## src/rtl/sorted_ram_loader_if.sv

```systemverilog
// Handshake and RAM-port bundle between the sorted RAM loader and its environment.
interface sorted_ram_loader_if #(
  parameter int N  = 8,
  parameter int AW = 5
);
  logic          clear;
  logic          in_valid;
  logic [N-1:0]  in_data;
  logic          in_ready;
  logic          busy;
  logic [AW:0]   count;
  logic          full;
  logic [AW-1:0] mem_addr;
  logic [N-1:0]  mem_wdata;
  logic          mem_wren;
  logic [N-1:0]  mem_rdata;

  modport slave (
    input  clear, in_valid, in_data, mem_rdata,
    output in_ready, busy, count, full, mem_addr, mem_wdata, mem_wren
  );

  modport master (
    output clear, in_valid, in_data, mem_rdata,
    input  in_ready, busy, count, full, mem_addr, mem_wdata, mem_wren
  );
endinterface

```

## src/rtl/sorted_ram_loader.sv

```systemverilog
// Insertion-sort loader: keeps a single-port RAM ascending and padded with all-ones,
// one RAM access per cycle.
//
// state | meaning
// INIT  | write all-ones pad to every address, init_ptr walks 0..DEPTH-1
// IDLE  | accept a value or a clear request
// RD    | present address ptr-1 to the RAM
// CMP   | entry[ptr-1] on mem_rdata; shift it up if larger than val
// PLACE | write val at ptr, bump count
module sorted_ram_loader #(
  parameter int N  = 8,
  parameter int AW = 5
) (
  input logic                clk,
  input logic                rst,
  sorted_ram_loader_if.slave bus
);
  localparam int DEPTH = 1 << AW;

  typedef enum logic [2:0] {INIT, IDLE, RD, CMP, PLACE} state_t;

  state_t        state, state_nxt;
  logic [AW-1:0] init_ptr, init_ptr_nxt;
  logic [AW:0]   ptr, ptr_nxt;
  logic [AW:0]   count, count_nxt;
  logic [N-1:0]  val, val_nxt;

  assign bus.count = count;
  assign bus.full  = (count == (AW+1)'(DEPTH));

  always_ff @(posedge clk or posedge rst) begin
    if (rst) begin
      state    <= INIT;
      init_ptr <= '0;
      ptr      <= '0;
      count    <= '0;
      val      <= '0;
    end else begin
      state    <= state_nxt;
      init_ptr <= init_ptr_nxt;
      ptr      <= ptr_nxt;
      count    <= count_nxt;
      val      <= val_nxt;
    end
  end

  always_comb begin
    state_nxt     = state;
    init_ptr_nxt  = init_ptr;
    ptr_nxt       = ptr;
    count_nxt     = count;
    val_nxt       = val;
    bus.in_ready  = 1'b0;
    bus.busy      = 1'b1;
    bus.mem_addr  = '0;
    bus.mem_wdata = '1;
    bus.mem_wren  = 1'b0;

    unique case (state)
      INIT: begin
        bus.mem_addr = init_ptr;
        bus.mem_wren = 1'b1;
        count_nxt    = '0;
        if (init_ptr == AW'(DEPTH - 1)) begin
          state_nxt    = IDLE;
          init_ptr_nxt = '0;
        end else begin
          init_ptr_nxt = init_ptr + AW'(1);
        end
      end

      IDLE: begin
        bus.busy     = 1'b0;
        bus.in_ready = !bus.full && !bus.clear;
        // clear wins over in_valid, so no value is lost into a re-padded array
        if (bus.clear) begin
          state_nxt    = INIT;
          count_nxt    = '0;
          init_ptr_nxt = '0;
        end else if (bus.in_valid && bus.in_ready) begin
          val_nxt   = bus.in_data;
          ptr_nxt   = count;
          state_nxt = (count == '0) ? PLACE : RD;
        end
      end

      RD: begin
        bus.mem_addr = ptr[AW-1:0] - AW'(1);
        state_nxt    = CMP;
      end

      CMP: begin
        // strict compare keeps equal values in arrival order
        if (bus.mem_rdata > val) begin
          bus.mem_addr  = ptr[AW-1:0];
          bus.mem_wdata = bus.mem_rdata;
          bus.mem_wren  = 1'b1;
          ptr_nxt       = ptr - (AW+1)'(1);
          state_nxt     = (ptr == (AW+1)'(1)) ? PLACE : RD;
        end else begin
          state_nxt = PLACE;
        end
      end

      PLACE: begin
        bus.mem_addr  = ptr[AW-1:0];
        bus.mem_wdata = val;
        bus.mem_wren  = 1'b1;
        count_nxt     = count + (AW+1)'(1);
        state_nxt     = IDLE;
      end

      default: state_nxt = INIT;
    endcase
  end
endmodule

```

## src/flat_wrapper.sv

```systemverilog
// flat-port wrapper written by rule: the top's interface ports become plain ports
module sorted_ram_loader_flat 
#(
  parameter int N  = 8,
  parameter int AW = 5
)
  (clk, rst, bus_clear, bus_in_valid, bus_in_data, bus_mem_rdata, bus_in_ready, bus_busy, bus_count, bus_full, bus_mem_addr, bus_mem_wdata, bus_mem_wren);
  sorted_ram_loader_if #(.N(N), .AW(AW)) bus_i ();
  input logic clk;
  input logic rst;
  input wire logic [$bits(bus_i.clear)-1:0] bus_clear;
  input wire logic [$bits(bus_i.in_valid)-1:0] bus_in_valid;
  input wire logic [$bits(bus_i.in_data)-1:0] bus_in_data;
  input wire logic [$bits(bus_i.mem_rdata)-1:0] bus_mem_rdata;
  output wire logic [$bits(bus_i.in_ready)-1:0] bus_in_ready;
  output wire logic [$bits(bus_i.busy)-1:0] bus_busy;
  output wire logic [$bits(bus_i.count)-1:0] bus_count;
  output wire logic [$bits(bus_i.full)-1:0] bus_full;
  output wire logic [$bits(bus_i.mem_addr)-1:0] bus_mem_addr;
  output wire logic [$bits(bus_i.mem_wdata)-1:0] bus_mem_wdata;
  output wire logic [$bits(bus_i.mem_wren)-1:0] bus_mem_wren;
  assign bus_i.clear = bus_clear;
  assign bus_i.in_valid = bus_in_valid;
  assign bus_i.in_data = bus_in_data;
  assign bus_i.mem_rdata = bus_mem_rdata;
  assign bus_in_ready = bus_i.in_ready;
  assign bus_busy = bus_i.busy;
  assign bus_count = bus_i.count;
  assign bus_full = bus_i.full;
  assign bus_mem_addr = bus_i.mem_addr;
  assign bus_mem_wdata = bus_i.mem_wdata;
  assign bus_mem_wren = bus_i.mem_wren;
  sorted_ram_loader #(.N(N), .AW(AW)) u_core (.clk(clk), .rst(rst), .bus(bus_i));
endmodule
```

## config.mk

```make
export PLATFORM = ihp-sg13g2
export DESIGN_NAME = sorted_ram_loader_flat
export DESIGN_NICKNAME = d
export VERILOG_FILES = /design/src/rtl/sorted_ram_loader_if.sv /design/src/rtl/sorted_ram_loader.sv /design/src/flat_wrapper.sv
export SDC_FILE = /design/constraint.sdc
export NUM_CORES = 1
export LEC_CHECK = 0
export BUFFER_PORTS_ARGS = -buffer_cell sg13g2_buf_2
export CORE_MARGIN = 20
export CORE_UTILIZATION = 45
export CTS_BUF_LIST = sg13g2_buf_4 sg13g2_buf_8
export CTS_CLUSTER_DIAMETER = 80
export DETAILED_ROUTE_END_ITERATION = 7
export GPL_ROUTABILITY_DRIVEN = 0
export MAX_ROUTING_LAYER = Metal4
export PLACE_DENSITY = 0.75
export SLEW_MARGIN = 25
export SYNTH_ARGS = -nofsm -noshare
export SYNTH_HDL_FRONTEND = slang
export SYNTH_SLANG_ARGS = --single-unit
```

## constraint.sdc

```tcl
create_clock -name clk -period 1.7 [get_ports clk]
set_clock_uncertainty 0.2 [all_clocks]
set_input_delay 0.17 -clock clk [delete_from_list [all_inputs] [get_ports clk]]
set_output_delay 0.17 -clock clk [all_outputs]
set_load 0.01 [all_outputs]
```

# Yosys cells after proc, flatten, opt, wreduce, memory -nomap -nowiden
# Index checks and enable logic that the tools add are counted.
# word_totals
regBits	28
output_inout_bits	23
# classes
n_mux	24
eq_ne	13
bitwise_logic	1
order_cmp	1
n_reduce_logical	15
add_sub_neg	4
# op_table
op	n
6-bit 2-to-1 mux	4
5-bit one-hot mux with 4 select lines	1
3-bit 2-to-1 mux	6
6-bit one-hot mux with 3 select lines	1
8-bit one-hot mux with 2 select lines	1
5-bit 2-to-1 mux	3
3-bit one-hot mux with 5 select lines	1
6-bit one-hot mux with 2 select lines	1
5-bit one-hot mux with 2 select lines	1
8-bit > comparator	1
8-bit 2-to-1 mux	1
6-bit by 1-bit adder with 6-bit output (second input constant)	1
3-bit by 2-bit equality test with 1-bit output (second input constant)	2
6-bit by 1-bit equality test with 1-bit output (second input constant)	1
6-bit equality test (second input constant)	1
6-bit logical NOT	1
2-bit by 1-bit inequality test with 1-bit output (second input constant)	3
2-bit AND reduction	3
6-bit by 1-bit subtractor with 6-bit output (second input constant)	1
5-bit by 1-bit adder with 5-bit output (second input constant)	1
5-bit equality test (second input constant)	1
5-bit by 1-bit subtractor with 5-bit output (second input constant)	1
2-bit inequality test (second input constant)	2
4-bit AND reduction	1
13 further kinds	18

# Longest topological paths before layout
# Gate-level depths: netlist of run 1.
# depth
word_depth	7
mapped_depth	9

# Worst setup path after synthesis of run 1
# Ideal clock, no wire load.
# synth_path
path_kind	reg-to-output
start	register u_core.val[5]
end	output port bus_mem_addr[1]
stages_incl_launch_ff	9
n_path_buf	1
required_ns	1.330
slack_ns	0.301
arrival_ns	1.029
cell_sequence	dfrbpq_1 -> inv_4 -> nor2_2 -> a21oi_1 -> a221oi_1 -> a21oi_2 -> buf_8 -> o21ai_1 -> nand2_1
# synth_between
elab_chain_cells	3
# synth_lines
item	line	text
start: declaration	sorted_ram_loader.sv:26	logic [N-1:0] val, val_nxt;
start signal: assignment	sorted_ram_loader.sv:43	val <= val_nxt;
8-bit > comparator	sorted_ram_loader.sv:94	if (bus.mem_rdata > val) begin
5-bit 2-to-1 mux	sorted_ram_loader.sv:94	
5-bit one-hot mux with 4 select lines	sorted_ram_loader.sv:59	unique case (state)
end: declaration	flat_wrapper.sv:19	output wire logic [$bits(bus_i.mem_addr)-1:0] bus_mem_addr;
# No other way between the ends.

# Worst setup path in the final report of run 1
# layout_path
start	register u_core.val[3]
end	output port bus_mem_wren
# layout_between
elab_chain_cells	3
# layout_lines
item	line	text
8-bit > comparator	sorted_ram_loader.sv:94	
1-bit 2-to-1 mux	sorted_ram_loader.sv:94	
1-bit one-hot mux with 2 select lines	sorted_ram_loader.sv:59	
end: declaration	flat_wrapper.sv:21	output wire logic [$bits(bus_i.mem_wren)-1:0] bus_mem_wren;
# No other way between the ends.

==> metrics, run 1 <==
CP cell instances xor2_1 > nor4_2 > nor2_1 > o21ai_1 > a21oi_2 > buf_8 > buf_16 > or2_1 > buf_2; die width 128 um; Avg Cell Area, Syn 13.7 um2; Area Overhead vs Synth 23.8%; critical path class register to primary output; clock-pin slew on the worst setup and hold paths 0.05 ns; Critical Path End Type primary output; max-capacitance violation count 0; Max clock buf depth 2; total CTS buffers 5; post-synthesis simple-gate area fraction 24.4%; # rows 22; area of the die 16500 um2; Ys Warns 1; Die Ht about 130 um; Via density between 5 and 6; Pint 1.67 mW; crit-path max cell delay 0.20 ns; max-fanout violation count 0; Clock power frac between 10% and 20%; sw frac 30.0%; first-pass GRT wire length 11900 um; final setup fails 13; H-tree levels 2; syn nets 276; nets@finish about 360; sequential share of power 54.9%; fmax between 500 and 600 MHz; worst vdd ir about 5700 uV; Worst EP required between 1 and 1.5 ns; Area contributors post-synth dfrbpq_1 (39%), o21ai_1 (9.8%), nand2_1 (6.4%), a21oi_1 (5.2%), a22oi_1 (4.6%); Seq cells post-synth 28; CTS Root Cell buf_4; Final period util 104%; endpoints failing hold 0; Switch Pwr slightly above 0.7 mW; Placed Cells between 300 and 400; largest family of logic cells by synthesized area simple AND/OR/NAND/NOR gates; hold crit path type input port to asynchronous set/reset pin; GR Util All Layers roughly 8.9%; CP Launch Type register; Total Routed Length 7790 um; Detailed Route Iter0 Violations 79; Core Region 7300 um2; critical-path maximum fanout 8; Slew Viols, Final 0; Synth Cell Area 3510 um2; Antenna Violating Nets Remaining 0; most common flop cell mapped by yosys dfrbpq_1; Fill cells 407; post-layout util 59.5%; Sequential Area 1380 um2; Avg WL per Cell 23.2 um; I/O pins 43; LEAKAGE between 200 and 250 nW; Synth top area share between 30% and 40%; share of post-route cells with drive strength above 1 23.2%; mux cell area share after synthesis 1.55%; CP arrival ~1.4 ns; Remaining DRCs 0; antenna violations before repair 0; post-DP HPWL 5800 um; Worst-Skew Late Latency 0.20 ns; largest net degree at the start of global routing 9; hold slack a little under 0.06 ns; Slowest-stage cell, CP dfrbpq_2; vias in the first global route ~2000; # Taps 0; register area share after synthesis 39.1%; Placement Setup Slack 0.110 ns; Port-buffer cells 42; Cells after Synth 256; Finished Cell Area 4350 um2; power density cells between 500 and 600 nW/um2; gr ovfl total 0; final worst slack -0.0666 ns; Post-DP Area 3960 um2; initial core utilization between 40% and 50%; Combinational Power Share 34.8%; detailed-route via count about 2000; Compound-Gate Fraction of Synth Area 23.6%; status finished, violations left; clock sinks 28; Synth area leader dfrbpq_1; Cell variety after synth 32; violated checks setup timing; First-pass DRT Iterations 4; XOR/XNOR Fraction of Synth Area 3.72%; fin cells 336; Tmin final 1.77 ns; worst rel slew slack 89.5%; Multi-input gate area 1900 um2; CTS tree done; RSZ-0062 raised after global routing yes; ANT cells 0; worst slew pin tran around 0.26 ns
==> worst paths after layout <==
| kind | depth (start not counted) | slack, ns | to | startpoint |
|---|---|---|---|---|
| max in group asynchronous | 3 | 0.93 | u_core.init_ptr[2] | rst |
| worst max register to register | 10 | 0.08 | u_core.ptr[0] | u_core.val[3] |
| worst max-delay path | 9 | -0.07 | bus_mem_wren | u_core.val[3] |
| worst min-delay path | 2 | 0.06 | u_core.ptr[0] | rst |
| worst min register to register | 2 | 0.13 | u_core.val[7] | u_core.val[7] |
| min in group clk | 4 | 0.08 | u_core.state[1] | bus_clear |
==> layer usage <==
metal | up-vias | wire [um] | global-route usage [%]
Metal3 | 42 | 3170 | 9.31
Metal4 | 0 | 131 | 0
Metal5 | - | 0 | -
Metal2 | 895 | 4490 | 17.3
Metal1 | 1066 | - | -
==> worst max-delay path: cells and delay by family (launching register included) <==
family / cells / cell delay (ns)
DFF: 1 / 0.20
AOI/OAI and AO/OA: 2 / 0.23
xor gates and xnor gates: 1 / 0.11
and+or+nand+nor: 3 / 0.39
buffers and inverters: 3 / 0.28
==> flip-flops by register name, summed over array words and instances (netlist names) <==
name	cells
u_core.val	8
u_core.bus.count	6
u_core.ptr	6
u_core.init_ptr	5
u_core.state	3
==> cells in the mapped netlist, drive strengths merged (3+ instances only) <==
cell type  instances
mux2               3
nand3              7
and2               4
buf                7
nor2b              7
nor3               5
dfrbpq            28
o21ai             38
xnor2              5
xor2               4
nand2             32
nor4               4
nand2b             9
or2                7
inv               26
nor2              22
a21oi             21
a22oi             15
a21o               4
a221oi             5
==> final cells by class <==
class,count,area share [%]
Clock buffer,5,1.67
Inverter,26,3.84
Multi-Input combinational cell,195,43.6
Sequential cell,28,31.9
Timing Repair Buffer,82,19.0
==> through the flow <==
stage | setup TNS [ns] | power [mW]
3_5_place_dp | 0 | 2.03
2_1_floorplan | 0 | 1.79
3_3_place_gp | 0 | 2.01
4_1_cts | 0 | 2.31
5_1_grt | -1.87 | 2.53
6_report | -0.462 | 2.39
==> cells in the final DEF (no fill, tap or decap), types with 5 or more instances in the layout <==
cell and n:
nand3_1 7, nor3_1 5, nor2b_1 6, xnor2_1 5, dfrbpq_1 21, dfrbpq_2 7, o21ai_1 38, nor2_1 19
a221oi_1 5, nand2b_1 9, inv_1 20, buf_4 6, or2_1 7, buf_1 26, a21oi_1 17, nand2_1 31
a22oi_1 15, dlygate4sd3_1 8, buf_2 44
==> kinds of logic (layout without fill, tap and decap cells) <==
kind of cell / count (synthesis) / in the layout
AND/OR/NAND/NOR: 100 / 100
AO/OA/AOI/OAI: 83 / 83
buffers and inverters: 33 / 113
flip-flops: 28 / 28
XOR/XNOR: 9 / 9
multiplexers: 3 / 3
==> power groups by stage <==
stage	sequential (mW)	clock (mW)	combinational [mW]
2_1_floorplan	1.27	0	0.525
3_3_place_gp	1.30	0	0.710
3_5_place_dp	1.31	0	0.721
4_1_cts	1.30	0.254	0.753
5_1_grt	1.33	0.275	0.923
6_report	1.31	0.246	0.831
==> timing repair <==
item                                    4_1_cts  5_1_grt
hold buffers                                  8        0
endpoints found under the setup margin       13       14
setup buffers                                 2       10
pin swaps                                     1       18
gates resized for setup                       6       10
endpoints found under the hold margin         8        0
No activity file was read; power rests on OpenSTA's default activity.
==> run 2, diff against run 1 <==
CORE_UTILIZATION = 50   (was 45)
PLACE_DENSITY = 0.82   (was 0.75)
==> run 2 against run 1 <==
Effect of this change: the flow now finishes without violations; final area is 2.4% lower; sequential power about the same; critical endpoint is now bus_mem_wdata[5]; clock power hardly changed; routed wire length down 2.0%; critical path depth down 1; register-to-register slack better by 0.10 ns; fmax up 3.9%.
==> metrics, run 2 (same netlist as run 1, synthesis figures left out) <==
Largest Register u_core.val; Pint 1.63 mW (-2.4%); CTS Root Cell buf_4; max reg flops 8 (unchanged); worst rel slew slack 89.8% (+0.29 points); Via density 5.94 (-0.31%); ANT cells 0 (unchanged); share of post-route cells with drive strength above 1 22.4% (-0.86 points); detailed-route via count 1967 (-1.8%); CP Launch Type register; Finished Cell Area 4240 um2 (-2.4%); max-capacitance violation count 0 (unchanged); CP cell instances xnor2_1 > nand4_1 > nor2_1 > o21ai_1 > a21oi_2 > buf_2 > a22oi_1 > buf_2; Final period util 100% (-3.9 points); Port-buffer cells 42 (unchanged); critical path class register to primary output; area of the die 15300 um2 (-6.9%); First-pass DRT Iterations 4 (unchanged); Switch Pwr 0.702 mW (-2.3%); CTS tree done; sequential share of power 55.8% (+0.9 points); Combinational Power Share 33.7% (-1.1 points); Tmin final 1.70 ns (-0.0667 ns); fmax 588 MHz (+3.9%); Remaining DRCs 0 (unchanged); vias in the first global route 1902 (-2.7%); antenna violations before repair 0 (unchanged); final setup fails 0 (-13); first-pass GRT wire length 11800 um (-0.97%); most common cell after layout, fill and taps aside buf_2; delay-heaviest family, CP compound AO/OA/AOI/OAI gates; GR Util All Layers 9.26% (+0.35 points); Detailed Route Iter0 Violations 80 (+1.3%); die width 124 um (-3.5%); CP arrival 1.33 ns (-0.07 ns); clock sinks 28 (unchanged); worst slew pin tran 0.257 ns (-0.00735 ns); Largest regs u_core.val (8), u_core.bus.count (6), u_core.ptr (6); Critical Path End Type primary output; I/O pins 43 (unchanged); hold crit path type input port to asynchronous set/reset pin; Max clock buf depth 2 (unchanged); worst vdd ir 5900 uV (+2.7%); largest net degree at the start of global routing 9 (unchanged); H-tree levels 2 (unchanged); worst path bufs/invs 2 (-1); status completed; Core Region 6630 um2 (-9.2%); Clock power frac 10.5% (+0.2 points); Post-DP Area 3940 um2 (-0.59%); Worst EP required 1.33 ns (about the same); # rows 21 (-4.5%); post-DP HPWL 5870 um (+1.2%); sw frac 30.1% (about the same); clock-pin slew on the worst setup and hold paths 0.05 ns (about the same); gr ovfl total 0 (unchanged); LEAKAGE 174 nW (-17%); # Taps 0 (unchanged); RSZ-0062 raised after global routing yes; power density cells 550 nW/um2 (about the same); Die Ht 124 um (-3.5%); commonest non-fill, non-tap cells in the layout buf_2 (46), o21ai_1 (38), nand2_1 (31); Fill cells 342 (-16%); Area Overhead vs Synth 20.8%; max-fanout violation count 0 (unchanged); initial core utilization 53.0% (+4.9 points); Slowest-stage cell, CP dfrbpq_2; crit-path max cell delay 0.21 ns (about the same); Total Routed Length 7630 um (-2.0%); critical-path maximum fanout 6 (-2); Antenna Violating Nets Remaining 0 (unchanged); total CTS buffers 5 (unchanged); nets@finish 353 (-1.4%); post-layout util 64.0% (+4.5 points); most used cell along the critical path buf_2; Worst-Skew Late Latency 0.20 ns (about the same); endpoints failing hold 0 (unchanged); Slew Viols, Final 0 (unchanged); Avg WL per Cell 23.1 um (-0.48%)
run 2: cell types whose count changed in the layout (fill, tap and decap cells not counted):
cell / previous run / this run
buf_16: 1 / 0
dfrbpq_2: 7 / 6
buf_2: 44 / 46
buf_8: 2 / 1
a21oi_2: 4 / 1
a21oi_1: 17 / 20
dfrbpq_1: 21 / 22
buf_1: 26 / 21
run 2: path summary, 6_finish.rpt:
path	startpoint	end	slack, ns	cells past startpoint
setup / recovery	u_core.val[7]	bus_mem_wdata[5]	0.0001	8
hold / removal	rst	u_core.ptr[0]	0.06	2
hold reg to reg	u_core.val[4]	u_core.val[4]	0.13	2
setup reg to reg	u_core.val[7]	u_core.ptr[0]	0.18	9
max in group asynchronous	rst	u_core.init_ptr[4]	0.92	3
min in group clk	bus_clear	u_core.state[1]	0.08	4
run 2: layout make-up:
cell class              count  area (um2)  share of cell area, %
clock buffers               5        72.6                   1.71
inverters                  26         167                   3.94
repair buffers             77         738                   17.4
multi-input cells         195        1880                   44.3
flip-flops and latches     28        1380                   32.6
run 2: stage by stage:
step | hold WS [ns] | instances | power, mW | worst slack, ns | setup TNS [ns]
floorplan | 0.0656 | 256 | 1.79 | 0.301 | 0
global placement | 0.117 | 312 | 2.01 | 0.108 | 0
detailed placement | 0.122 | 312 | 2.04 | 0.0266 | 0
CTS | 0.0609 | 328 | 2.31 | 0.000656 | 0
global route | 0.0681 | 331 | 2.45 | -0.104 | -1.27
finish | 0.0608 | 331 | 2.33 | 0.000119 | 0
run 2: repair_timing:
item	in CTS	in global routing
endpoints found under the hold margin	8	0
setup buffers	3	3
pin swaps	4	8
hold buffers	8	0
endpoints found under the setup margin	13	14
gates resized for setup	5	8
run 2: power groups by stage:
stage	logic, mW	registers (mW)	clock network, mW
4_1_cts	0.764	1.30	0.248
3_5_place_dp	0.739	1.30	0
2_1_floorplan	0.525	1.27	0
5_1_grt	0.866	1.32	0.268
3_3_place_gp	0.713	1.29	0
6_report	0.785	1.30	0.246
run 2: routing by layer:
metal	vias up	GRT usage [%]	wire [um]
Metal1	1060	-	-
Metal3	53	9.02	2980
Metal4	0	0	222
Metal2	854	18.8	4430
Metal5	-	-	0
==> run 3, diff against run 2 <==
ABC_AREA = 0   (was unset)
CORE_MARGIN = unset   (was 20)
GPL_TIMING_DRIVEN = 0   (was unset)
==> run 3 against run 2 <==
Effect of this change: the run now ends with setup timing unresolved; clock-buffer cell count unchanged; fmax shrank 4.0%; final area is 5.4% higher; clock power grew 4%; sequential share of layout area is 1.4 points lower; utilization grew 3.4 points; via count up 10%; sequential power about the same; global-route usage rose by 2.1 points; sequential cell count unchanged.
==> metrics, run 3 (same netlist as run 1, synthesis figures left out) <==
status finished, violations left; violated checks setup timing; Final period util 104% (+4.1 points); antenna violations before repair 0 (unchanged); hold_sp bus_in_valid; CP Launch Type register; gr ovfl total 0 (unchanged); clock-pin slew on the worst setup and hold paths 0.05 ns (about the same); GR Util All Layers 11.4% (+2.1 points); Antenna Violating Nets Remaining 0 (unchanged); crit-path max cell delay 0.20 ns (about the same); Placed Cells 311 (-0.32%); detailed-route via count 2164 (+10%); Tmin final 1.77 ns (+0.0700 ns); Remaining DRCs 0 (unchanged); Metal4 global-route usage 0.437% (+0.44 points); Avg WL per Cell 24.6 um (+6.8%); # Taps 0 (unchanged); worst rel slew slack 89.8% (about the same); Post-DP Area 3990 um2 (+1.2%); First-pass DRT Iterations 4 (unchanged); endpoints failing hold 0 (unchanged); LEAKAGE 169 nW (-2.9%); post-DP HPWL 5860 um (-0.33%); CP cell instances buf_1 > inv_2 > a21oi_2 > a221oi_1 > a221oi_1 > buf_2 > a21oi_2 > buf_8 > o21ai_1 > nand2_1 > buf_2; Worst EP required 1.33 ns (about the same); critical path class register to primary output; CP arrival 1.40 ns (+0.07 ns); Max clock buf depth 2 (unchanged); final setup fails 13 (+13); ANT cells 0 (unchanged); largest net degree at the start of global routing 9 (unchanged); worst r2r src u_core.state[2]; commonest non-fill, non-tap cells in the layout buf_2 (49), o21ai_1 (38), nand2_1 (29); Largest regs u_core.val (8), u_core.bus.count (6), u_core.ptr (6); power density cells 543 nW/um2 (-1.3%); fmax 565 MHz (-4.0%); Critical Path End Type primary output; Die Ht 119 um (-4.0%); critical-path maximum fanout 7 (+1); delay-heaviest family, CP buffers and inverters; Worst-Skew Late Latency 0.20 ns (about the same); Total Routed Length 8450 um (+11%); CTS Root Cell buf_4; initial core utilization 53.0% (unchanged); CTS tree done; fin cells 343 (+3.6%); nets@finish 365 (+3.4%); Slowest-stage cell, CP dfrbpq_2; first-pass GRT wire length 13300 um (+12%); Slew Viols, Final 0 (unchanged); final worst slack -0.0698 ns (-0.0700 ns); Via density 6.31 (+6.2%); Metal2 Track Usage GR 22.2% (+3.4 points); share of post-route cells with drive strength above 1 28.0% (+5.6 points); cells on worst reg2reg path 11 (+2); # rows 21 (unchanged); Area Overhead vs Synth 27.3%; worst slew pin tran 0.255 ns (-0.00209 ns); hold depth 5; worst path bufs/invs 5 (+3); worst reg2reg setup slack 0.08 ns (-0.10 ns); vias in the first global route 2089 (+9.8%); RSZ-0062 raised after global routing yes; area of the die 14100 um2 (-7.9%); max reg flops 8 (unchanged); Largest Register u_core.val; I/O pins 43 (unchanged); worst vdd ir 6340 uV (+7.5%); GRT Metal3 Usage 11.5% (+2.5 points); max-capacitance violation count 0 (unchanged); reg-to-reg critical path endpoint u_core.val[0]; H-tree levels 2 (unchanged); Detailed Route Iter0 Violations 138 (+73%); Core Region 6630 um2 (unchanged); Finished Cell Area 4470 um2 (+5.4%); hold slack 0.0909 ns (+0.0300 ns); clock sinks 28 (unchanged); die width 119 um (-4.0%); most common cell after layout, fill and taps aside buf_2; max-fanout violation count 0 (unchanged); Fill cells 313 (-8.5%); setup TNS after final layout -0.526 ns (-0.526 ns); Sequential Area 1400 um2 (+0.92%); Worst Hold End u_core.state[0]; gr busiest metal Metal2; Port-buffer cells 42 (unchanged); Multi-input gate area 1910 um2 (+1.4%); hold crit path type input port to register; total CTS buffers 5 (unchanged)
-- run 3: changes by cell type in the layout (fill, tap and decap cells not counted), sizes merged --
cell  change
buf      +12
-- run 3: metrics by stage --
step	power [mW]	setup WS, ns	util, %
2_1_floorplan	1.79	0.301	-
3_3_place_gp	2.00	0.0235	58.7
3_5_place_dp	2.03	-0.156	60.1
4_1_cts	2.36	-0.0693	66.8
5_1_grt	2.55	-0.179	67.4
6_report	2.43	-0.0698	67.4
-- run 3: worst min-delay path, cell delays in order --
cell,delay (ns)
buf_2,0.05
nand2b_1,0.06
and2_1,0.09
nor2_1,0.06
nor2_1,0.03
-- run 3: routing by layer --
layer,up-vias,share of wire [%],wire (um)
Metal4,0,7.3,616
Metal1,1083,-,-
Metal3,116,41,3490
Metal5,-,0,0
Metal2,965,51,4350
-- run 3: final cells by class --
type,instances,share of cell area [%]
Sequential cell,28,31.2
Timing Repair Buffer,82,18.1
Clock buffer,5,1.62
Inverter,26,3.78
Multi-Input combinational cell,195,42.7
Buffer,7,2.56
-- run 3: what timing repair did --
item                                    CTS  global route
pin swaps                                15            15
hold endpoints to repair                  8             0
cloned                                    0             0
setup buffers                            14             9
gates resized for setup                  26            14
hold buffers                              8             0
endpoints found under the setup margin   21            21
-- run 3: worst max-delay path by stage --
| stage | from | endpoint | slack [ns] | cells past startpoint |
|---|---|---|---|---|
| after global placement | bus_mem_rdata[5] | bus_mem_wdata[3] | 0.02 | 9 |
| after global routing | u_core.val[7] | bus_mem_wdata[7] | -0.18 | 9 |
| after detailed placement | bus_mem_rdata[7] | bus_mem_wdata[3] | -0.16 | 10 |
| after floorplan | u_core.val[5] | bus_mem_addr[1] | 0.30 | 8 |
| final | u_core.val[7] | bus_mem_addr[1] | -0.07 | 11 |
| after CTS | u_core.val[5] | bus_mem_addr[1] | -0.07 | 10 |
-- run 3: where the power goes --
| part | total, mW | internal, mW | switching (mW) |
|---|---|---|---|
| clock | 0.256 | 0.109 | 0.147 |
| sequential | 1.31 | 1.17 | 0.139 |
| combinational | 0.863 | 0.399 | 0.464 |
| total | 2.43 | 1.68 | 0.751 |
